$ cat src/rtl/tt_um_emern_rasterizer.sv
// Per-pixel two-triangle rasterizer: per-frame shadow registers, then a 3-stage pipeline
// that computes edge functions, resolves coverage by depth and emits one colour per pixel.
module tt_um_emern_rasterizer #(
    parameter int unsigned X_W     = 7,
    parameter int unsigned Y_W     = 6,
    parameter int unsigned COLOR_W = 6,
    parameter int unsigned DEPTH_W = 3
) (
    input  logic                   clk,
    input  logic                   rst,
    input  logic                   frame_start,
    input  logic                   pixel_valid,
    input  logic [X_W-1:0]         pixel_x,
    input  logic [Y_W-1:0]         pixel_y,
    input  logic [COLOR_W-1:0]     bg_color_in,
    input  logic [2*COLOR_W-1:0]   poly_color_in,
    input  logic [2*X_W-1:0]       v0_x_in,
    input  logic [2*X_W-1:0]       v1_x_in,
    input  logic [2*X_W-1:0]       v2_x_in,
    input  logic [2*Y_W-1:0]       v0_y_in,
    input  logic [2*Y_W-1:0]       v1_y_in,
    input  logic [2*Y_W-1:0]       v2_y_in,
    input  logic [2*DEPTH_W-1:0]   poly_depth_in,
    input  logic                   en_screen_in,
    input  logic [1:0]             poly_enable_in,
    output logic [COLOR_W-1:0]     color_out,
    output logic                   color_valid
);

    localparam int unsigned XD = X_W + 1;
    localparam int unsigned YD = Y_W + 1;
    localparam int unsigned PW = X_W + Y_W + 2;
    localparam int unsigned EW = PW + 1;

    function automatic logic signed [XD-1:0] xdiff(input logic [X_W-1:0] a, input logic [X_W-1:0] b);
        return $signed({1'b0, a}) - $signed({1'b0, b});
    endfunction

    function automatic logic signed [YD-1:0] ydiff(input logic [Y_W-1:0] a, input logic [Y_W-1:0] b);
        return $signed({1'b0, a}) - $signed({1'b0, b});
    endfunction

    // Shadow copies of the frontend registers, refreshed only on frame_start
    logic [COLOR_W-1:0]   bg_s;
    logic [2*COLOR_W-1:0] col_s;
    logic [2*X_W-1:0]     v0x_s, v1x_s, v2x_s;
    logic [2*Y_W-1:0]     v0y_s, v1y_s, v2y_s;
    logic [2*DEPTH_W-1:0] dep_s;
    logic                 scr_s;
    logic [1:0]           en_s;

    logic [COLOR_W-1:0]   bg_c;
    logic [2*COLOR_W-1:0] col_c;
    logic [2*X_W-1:0]     v0x_c, v1x_c, v2x_c;
    logic [2*Y_W-1:0]     v0y_c, v1y_c, v2y_c;
    logic [2*DEPTH_W-1:0] dep_c;
    logic                 scr_c;
    logic [1:0]           en_c;

    // A pixel arriving with frame_start already renders with the new values
    always_comb begin
        bg_c  = frame_start ? bg_color_in    : bg_s;
        col_c = frame_start ? poly_color_in  : col_s;
        v0x_c = frame_start ? v0_x_in        : v0x_s;
        v1x_c = frame_start ? v1_x_in        : v1x_s;
        v2x_c = frame_start ? v2_x_in        : v2x_s;
        v0y_c = frame_start ? v0_y_in        : v0y_s;
        v1y_c = frame_start ? v1_y_in        : v1y_s;
        v2y_c = frame_start ? v2_y_in        : v2y_s;
        dep_c = frame_start ? poly_depth_in  : dep_s;
        scr_c = frame_start ? en_screen_in   : scr_s;
        en_c  = frame_start ? poly_enable_in : en_s;
    end

    always_ff @(posedge clk) begin
        if (rst) begin
            bg_s  <= '0;
            col_s <= '0;
            v0x_s <= '0;
            v1x_s <= '0;
            v2x_s <= '0;
            v0y_s <= '0;
            v1y_s <= '0;
            v2y_s <= '0;
            dep_s <= '0;
            scr_s <= 1'b0;
            en_s  <= '0;
        end else if (frame_start) begin
            bg_s  <= bg_color_in;
            col_s <= poly_color_in;
            v0x_s <= v0_x_in;
            v1x_s <= v1_x_in;
            v2x_s <= v2_x_in;
            v0y_s <= v0_y_in;
            v1y_s <= v1_y_in;
            v2y_s <= v2_y_in;
            dep_s <= poly_depth_in;
            scr_s <= en_screen_in;
            en_s  <= poly_enable_in;
        end
    end

    // S1: edge vectors (index 0: v0->v1, 1: v1->v2, 2: v2->v0) and pixel offsets from each vertex
    logic signed [XD-1:0] ex_d [2][3];
    logic signed [YD-1:0] ey_d [2][3];
    logic signed [XD-1:0] px_d [2][3];
    logic signed [YD-1:0] py_d [2][3];

    always_comb begin
        for (int p = 0; p < 2; p++) begin
            ex_d[p][0] = xdiff(v1x_c[p*X_W +: X_W], v0x_c[p*X_W +: X_W]);
            ex_d[p][1] = xdiff(v2x_c[p*X_W +: X_W], v1x_c[p*X_W +: X_W]);
            ex_d[p][2] = xdiff(v0x_c[p*X_W +: X_W], v2x_c[p*X_W +: X_W]);
            ey_d[p][0] = ydiff(v1y_c[p*Y_W +: Y_W], v0y_c[p*Y_W +: Y_W]);
            ey_d[p][1] = ydiff(v2y_c[p*Y_W +: Y_W], v1y_c[p*Y_W +: Y_W]);
            ey_d[p][2] = ydiff(v0y_c[p*Y_W +: Y_W], v2y_c[p*Y_W +: Y_W]);
            px_d[p][0] = xdiff(pixel_x, v0x_c[p*X_W +: X_W]);
            px_d[p][1] = xdiff(pixel_x, v1x_c[p*X_W +: X_W]);
            px_d[p][2] = xdiff(pixel_x, v2x_c[p*X_W +: X_W]);
            py_d[p][0] = ydiff(pixel_y, v0y_c[p*Y_W +: Y_W]);
            py_d[p][1] = ydiff(pixel_y, v1y_c[p*Y_W +: Y_W]);
            py_d[p][2] = ydiff(pixel_y, v2y_c[p*Y_W +: Y_W]);
        end
    end

    logic                 v1_q;
    logic signed [XD-1:0] ex_q [2][3];
    logic signed [YD-1:0] ey_q [2][3];
    logic signed [XD-1:0] px_q [2][3];
    logic signed [YD-1:0] py_q [2][3];
    logic [2*COLOR_W-1:0] col1_q;
    logic [2*DEPTH_W-1:0] dep1_q;
    logic [COLOR_W-1:0]   bg1_q;
    logic                 scr1_q;
    logic [1:0]           en1_q;

    always_ff @(posedge clk) begin
        if (rst) begin
            v1_q   <= 1'b0;
            col1_q <= '0;
            dep1_q <= '0;
            bg1_q  <= '0;
            scr1_q <= 1'b0;
            en1_q  <= '0;
            for (int p = 0; p < 2; p++) begin
                for (int i = 0; i < 3; i++) begin
                    ex_q[p][i] <= '0;
                    ey_q[p][i] <= '0;
                    px_q[p][i] <= '0;
                    py_q[p][i] <= '0;
                end
            end
        end else begin
            v1_q <= pixel_valid;
            if (pixel_valid) begin
                col1_q <= col_c;
                dep1_q <= dep_c;
                bg1_q  <= bg_c;
                scr1_q <= scr_c;
                en1_q  <= en_c;
                ex_q   <= ex_d;
                ey_q   <= ey_d;
                px_q   <= px_d;
                py_q   <= py_d;
            end
        end
    end

    // S2: Eij = (xj-xi)*(py-yi) - (yj-yi)*(px-xi); area = E01 evaluated at v2
    logic signed [EW-1:0] e_d [2][3];
    logic [1:0]           area_nz_d;
    logic signed [PW-1:0] m_a, m_b;
    logic signed [EW-1:0] area;

    always_comb begin
        m_a       = '0;
        m_b       = '0;
        area      = '0;
        area_nz_d = '0;
        for (int p = 0; p < 2; p++) begin
            for (int i = 0; i < 3; i++) begin
                m_a        = ex_q[p][i] * py_q[p][i];
                m_b        = ey_q[p][i] * px_q[p][i];
                e_d[p][i]  = m_a - m_b;
            end
            m_a          = ey_q[p][0] * ex_q[p][2];
            m_b          = ex_q[p][0] * ey_q[p][2];
            area         = m_a - m_b;
            area_nz_d[p] = (area != '0);
        end
    end

    logic                 v2_q;
    logic signed [EW-1:0] e_q [2][3];
    logic [1:0]           area_nz_q;
    logic [2*COLOR_W-1:0] col2_q;
    logic [2*DEPTH_W-1:0] dep2_q;
    logic [COLOR_W-1:0]   bg2_q;
    logic                 scr2_q;
    logic [1:0]           en2_q;

    always_ff @(posedge clk) begin
        if (rst) begin
            v2_q      <= 1'b0;
            area_nz_q <= '0;
            col2_q    <= '0;
            dep2_q    <= '0;
            bg2_q     <= '0;
            scr2_q    <= 1'b0;
            en2_q     <= '0;
            for (int p = 0; p < 2; p++) begin
                for (int i = 0; i < 3; i++) begin
                    e_q[p][i] <= '0;
                end
            end
        end else begin
            v2_q <= v1_q;
            if (v1_q) begin
                e_q       <= e_d;
                area_nz_q <= area_nz_d;
                col2_q    <= col1_q;
                dep2_q    <= dep1_q;
                bg2_q     <= bg1_q;
                scr2_q    <= scr1_q;
                en2_q     <= en1_q;
            end
        end
    end

    // S3: winding-independent coverage, then depth resolve (tie goes to A)
    logic [1:0]         cov;
    logic [COLOR_W-1:0] color_d;

    always_comb begin
        cov = '0;
        for (int p = 0; p < 2; p++) begin
            cov[p] = en2_q[p] & area_nz_q[p] &
                     (((e_q[p][0] >= 0) & (e_q[p][1] >= 0) & (e_q[p][2] >= 0)) |
                      ((e_q[p][0] <= 0) & (e_q[p][1] <= 0) & (e_q[p][2] <= 0)));
        end
        color_d = bg2_q;
        if (!scr2_q) begin
            color_d = '0;
        end else if (cov[0] && cov[1]) begin
            color_d = (dep2_q[2*DEPTH_W-1:DEPTH_W] < dep2_q[DEPTH_W-1:0]) ?
                      col2_q[2*COLOR_W-1:COLOR_W] : col2_q[COLOR_W-1:0];
        end else if (cov[0]) begin
            color_d = col2_q[COLOR_W-1:0];
        end else if (cov[1]) begin
            color_d = col2_q[2*COLOR_W-1:COLOR_W];
        end
    end

    always_ff @(posedge clk) begin
        if (rst) begin
            color_out   <= '0;
            color_valid <= 1'b0;
        end else begin
            color_valid <= v2_q;
            if (v2_q) begin
                color_out <= color_d;
            end
        end
    end

endmodule

$ cat config.mk
export PLATFORM = ihp-sg13g2
export DESIGN_NAME = tt_um_emern_rasterizer
export DESIGN_NICKNAME = d
export VERILOG_FILES = /design/src/rtl/tt_um_emern_rasterizer.sv
export SDC_FILE = /design/constraint.sdc
export NUM_CORES = 2
export LEC_CHECK = 0
export ABC_CLOCK_PERIOD_IN_PS = 10530
export BUFFER_PORTS_ARGS = -buffer_cell sg13g2_buf_2
export CAP_MARGIN = 15
export CORE_MARGIN = 20
export CORE_UTILIZATION = 40
export CTS_CLUSTER_DIAMETER = 150
export CTS_CLUSTER_SIZE = 6
export DETAILED_ROUTE_END_ITERATION = 16
export GPL_TIMING_DRIVEN = 1
export PLACE_DENSITY_LB_ADDON = 0.05
export SYNTH_ARGS = -nofsm -noshare
export SYNTH_HDL_FRONTEND = slang
export SYNTH_SLANG_ARGS = --single-unit
$ cat constraint.sdc
create_clock -name clk -period 10.53 [get_ports clk]
set_input_delay 1.5795 -clock clk [delete_from_list [all_inputs] [get_ports clk]]
set_output_delay 1.5795 -clock clk [all_outputs]
set_load 0.05 [all_outputs]
==> Word-level counts from Yosys, hierarchy flattened <==
Index checks and enable logic that the tools add are counted.
Widths: inputs -> output; s select.
{ "word_totals": {"latchBits": 0, "romBits": 0, "n_memories": 0, "mem_bits_rw": 0, "out_inout_bits": 7, "inputBits": 122, "ff_bits": 446} }
{ "op_classes": {"add_sub_neg": 32, "n_mux": 16, "bitwise_logic": 14, "order_cmp": 13, "mul": 16, "eq_ne": 0, "div_mod_pow": 0, "shifts": 0, "reduce_logical": 3} }
{ "op_table": {"columns": ["op", "count"], "rows": [
  ["$sub 15x15->16", 8],
  ["$mul 7x8->15", 8],
  ["$mul 8x7->15", 8],
  ["$ge 16x1->1 const B", 6],
  ["$le 16x1->1 const B", 6],
  ["$sub 7x7->8", 12],
  ["$sub 6x6->7", 12],
  ["$mux 12", 4],
  ["$mux 14", 3],
  ["$mux 6", 7],
  ["$reduce_bool 16->1", 2],
  ["$and 1x1->1", 12],
  ["$lt 3x3->1", 1],
  ["$mux 2", 1],
  ["$or 1x1->1", 2],
  ["$logic_and 1x1->1", 1],
  ["$mux 1", 1]
]} }

==> Depth between registers and ports, before layout <==
{ "depth": {"ltp_word": 9, "depth_mapped": 32} }

==> Worst setup path after synthesis <==
Ideal clock, no wire load.
{ "synth_timing": {"path_kind": "input -> register", "from": "input frame_start", "to": "register col1_q[0]", "arrival_ns": 4.132, "n_path_buf": 11, "slack_ns": 6.273, "path_stages": 14, "path_cell_list": "buf_1 buf_1 buf_1 buf_2 buf_1 buf_2 buf_1 buf_1 buf_1 buf_2 buf_1 mux2_1 nor2_1 nor3_1"} }
{ "synth_via": {"elab_chain_len": 1} }
{ "synth_rtl": {"columns": ["item", "line", "source"], "rows": [
  ["start: declaration", "11", "input logic frame_start,"],
  ["$mux 12", null, null],
  ["end signal: assignment", "156", "col1_q <= col_c;"],
  ["end: declaration", "131", "logic [2*COLOR_W-1:0] col1_q;"]
]} }
No other way between the ends.
A chain may end at the register's enable or synchronous reset.

==> Worst setup path in the final report <==
{ "layout_timing": {"from": "register ex_q[32] in the netlist's numbering", "to": "register e_q[78] in the netlist's numbering"} }
{ "layout_via": {"elab_chain_len": 2} }
{ "layout_rtl": {"columns": ["item", "line", "source"], "rows": [
  ["start: declaration", "127", "logic signed [XD-1:0] ex_q [2][3];"],
  ["start signal: indexed assignment", "147", "ex_q[p][i] <= '0;"],
  ["start signal: assignment", "161", "ex_q <= ex_d;"],
  ["$mul 8x7->15", "182", "m_a = ex_q[p][i] * py_q[p][i];"],
  ["$sub 15x15->16", "184", "e_d[p][i] = m_a - m_b;"],
  ["end signal: indexed assignment", "213", "e_q[p][i] <= '0;"],
  ["end signal: assignment", "219", "e_q <= e_d;"],
  ["end: declaration", "194", "logic signed [EW-1:0] e_q [2][3];"]
]} }
No other way between the ends.

==> results.md <==
* Outcome: complete, but fails checks
* Failing checks: fanout limit
* Well Taps at 0
* Cell area after synthesis at 0.142 mm²
* FP Rows at 156
* Post-route clock skew at approximately 0.025 ns
* Clock sink count at 440
* Growth of design area from synthesis to finish at 0.434%
* Average wire length per cell after detail routing at 28.8 µm
* Largest cells by area after synthesis: xnor2_1, dfrbpq_1, nand2_1
* Worst stage delay on the critical path at ~0.41 ns
* CTS tree: done
* Deepest clock path buffer count at 3
* Peak Freq at 213 MHz
* DRC marker count from the first detailed-route iteration at 4503
* Slew @ Worst Pin at roughly 0.87 ns
* Count of max-cap constraint violations at 0
* Tcrit/Tclk final at 0.446
* DRC Markers at 0
* Share of final-layout standard cells stronger than drive strength 1 at 0.0210
* Beginning of the worst register-to-register path: ex_q[32]
* Maximum number of pins on one net before global-route repair at 17
* Vias post-DR at 78400
* CP startpoint: ex_q[32]
* Initial Util at 0.404
* CTS HTree Levels at 4
* Maximum fanout along the worst path at 8
* GRT Total Usage at 0.112
* Die Span Y at 635 µm
* Minimum clock period after layout at about 4.7 ns
* Number of antenna violations at the first check in global routing at 21
* First-pass iteration count of the detailed router at 5
* Total die area at about 0.40 mm²
* Number of top-level pins at about 130
* Arrival time reported for the critical path endpoint at about 4.9 ns
* Power density cells at 95.0 mW/mm²
* Post-place instance area at 0.138 mm²
* Hold-fix buffers at CTS at 0
* Final Wtd Congestion at 0.503
* Core area at ~0.35 mm²
* Cells along the critical path: buf_1, buf_1, a22oi_1, o21ai_1, xnor2_1, xor2_1, xor2_1, xnor2_1, xor2_1, xnor2_1, xnor2_1, and3_1, a221oi_1, o21ai_1, o21ai_1, a221oi_1, a21oi_2, o21ai_1, a221oi_1, o21ai_1, nand3_1, xnor2_1, a21oi_2
* Critical path buffers and inverters at 2
* Cells after synthesis at 12500
* Post-synthesis average cell area at 11.3 µm²
* Most frequently used flop master after synthesis: dfrbpq_1
* Metal3 WL at 170000 µm
* HPWL reported at the end of detailed placement at 305000 µm
* Wire length on Metal2 at about 180000 µm
* Critical hold path startpoint: col1_q[7]
* GR Overflow Total at 0
* Cell at the slowest stage of the critical path: a221oi_1
* Post-detailed-routing wire length at 361000 µm
* Worst-path clk slew at about 0.020 ns
* Remaining number of nets flagged by the antenna check after routing at 0
* Insertion delay of the later-clocked pin in the worst-skew pair at 0.37 ns
* Number of synthesis warnings at 1
* Metal4 layer wire length in the routed design at 14100 µm
* Worst rel slew slack at 0.654
* Required time of the critical path at 10.73 ns
* RSZ-0062 raised after global routing: no
* Lkg Pwr at around 13000 nW
* Design Area, Final at roughly 0.14 mm²
* Buffer type at the clock tree root: buf_16
* Port-buffer cells at approximately 130
* Crit Path Class: flop to flop
* Post-synthesis sequential area ratio at 0.152
* Critical path launch point type: flop
* Post-synth cell types at 39
* Max-fanout violation count at 1
* Cell taking the most area after synthesis: xnor2_1
* Global-route wire length before repair at 539000 µm
* Number of endpoints with negative hold slack in the final report at 0
* Worst Setup End Kind: flop
* Worst min-delay path category: flop to flop
* Max-slew violation count at 0
* Accumulated negative setup slack at 0 ns
* DIE WIDTH at 635 µm
* Layout Nets at 12600
* Cells resized by post-CTS repair at 0
* Maximum vdd ir drop at 11.1 mV
* Post-CTS repair timing setup buffer count at 0
* Cell family contributing the most delay on the critical path: compound AO/OA/AOI/OAI gates
* Via count of the first global-routing pass at 76300
* Vias per cell at 6.26
* Total setup violations reported at the end of the flow at 0
* Yosys reg bits at 440
* Number of clock buffers inserted by TritonCTS at between 90 and 100
* Fraction of synthesized cell area taken by the top area cell type at 0.168
-- worst paths after layout --
check	to	slack (ns)	cells after the start
worst max-delay path	e_q[78]	5.83	23
worst min-delay path	col2_q[7]	0.29	2
worst max register to register	e_q[78]	5.83	23
worst min register to register	col2_q[7]	0.29	2
-- area by class of cell --
type                            count  area [µm²]
Tie cell                          440        3190
Fill cell                       23200      209000
Clock inverter                      7        61.7
Clock buffer                       99        4470
Sequential cell                   440       21600
Timing Repair Buffer              996        7460
Inverter                          328        1810
Antenna cell                        3        16.3
Multi-Input combinational cell  10200      104000
-- state kept, by name, summed over array words and instances, names as in the netlist, 14 cells and up --
register,count
px_q,48
ex_q,48
v0x_s,14
v2x_s,14
py_q,42
ey_q,42
e_q,90
v1x_s,14
-- power breakdown --
group	total, mW	internal [mW]	switching [mW]
registers	2.64	2.51	0.133
clock network	2.02	1.36	0.650
logic	8.85	3.65	5.20
-- worst register-to-register path, stage delays in order, from the launching register on --
cell      delay (ns)
dfrbpq_1        0.26
buf_1           0.19
buf_1           0.16
a22oi_1         0.10
o21ai_1         0.18
xnor2_1         0.14
xor2_1          0.19
xor2_1          0.17
xnor2_1         0.21
xor2_1          0.35
xnor2_1         0.29
xnor2_1         0.20
and3_1          0.15
a221oi_1        0.07
o21ai_1         0.30
o21ai_1         0.11
a221oi_1        0.41
a21oi_2         0.15
o21ai_1         0.17
a221oi_1        0.13
o21ai_1         0.11
nand3_1         0.13
xnor2_1         0.26
a21oi_2         0.11
-- kinds of logic (layout without fill, tap and decap cells) --
logic type      Yosys count  in the layout  share of synthesized area
buf+inv                1895           1430                      0.116
flops                   440            440                      0.152
mux                     167            167                     0.0214
compound gates         2900           2900                      0.202
xor+xnor               2132           2132                      0.219
simple gates           5014           5014                      0.290
other cells               1            443                  0.0000513
-- metal layers --
layer   GRT usage  vias up  share of wire
Metal1          -    40600              -
Metal2      0.256    35800           0.49
Metal3      0.193     1942           0.47
Metal4    0.00253       34          0.039
Metal5          0        -        0.00072
-- per-stage QoR --
step	utilization	power [mW]	instances	setup slack [ns]	hold slack, ns
3_5_place_dp	0.392	11.5	12400	5.71	0.290
5_1_grt	0.405	14.7	12500	5.29	0.308
2_1_floorplan	-	10.2	13000	6.27	0.278
6_report	0.405	13.5	12500	5.83	0.293
3_3_place_gp	0.392	11.3	12400	5.80	0.288
4_1_cts	0.405	13.6	12500	5.82	0.292
-- synthesized netlist by cell type (269+ instances only) --
library cell,number
buf_1,1024
nor2_1,1369
nor3_1,269
nand2b_1,287
inv_1,317
xnor2_1,1642
xor2_1,490
nand2_1,1664
a21oi_1,1010
dfrbpq_1,440
and2_1,366
buf_2,301
o21ai_1,1246
-- cells in the final DEF (no fill, tap or decap), drive strengths merged --
cell type	Yosys	routed
a21o	247	247
a21oi	1015	1015
a221oi	164	164
a22oi	228	228
and2	366	366
and3	64	64
and4	18	18
antennanp	0	3
buf	1566	1095
dfrbpq	440	440
inv	328	335
mux2	167	167
nand2	1672	1672
nand2b	287	287
nand3	214	214
nand3b	60	60
nand4	94	94
nor2	1370	1370
nor2b	268	268
nor3	269	269
nor4	56	56
o21ai	1246	1246
or2	209	209
or3	54	54
or4	13	13
tiehi	1	440
xnor2	1642	1642
xor2	490	490
Note: power is estimated with default switching activity, not from simulation.
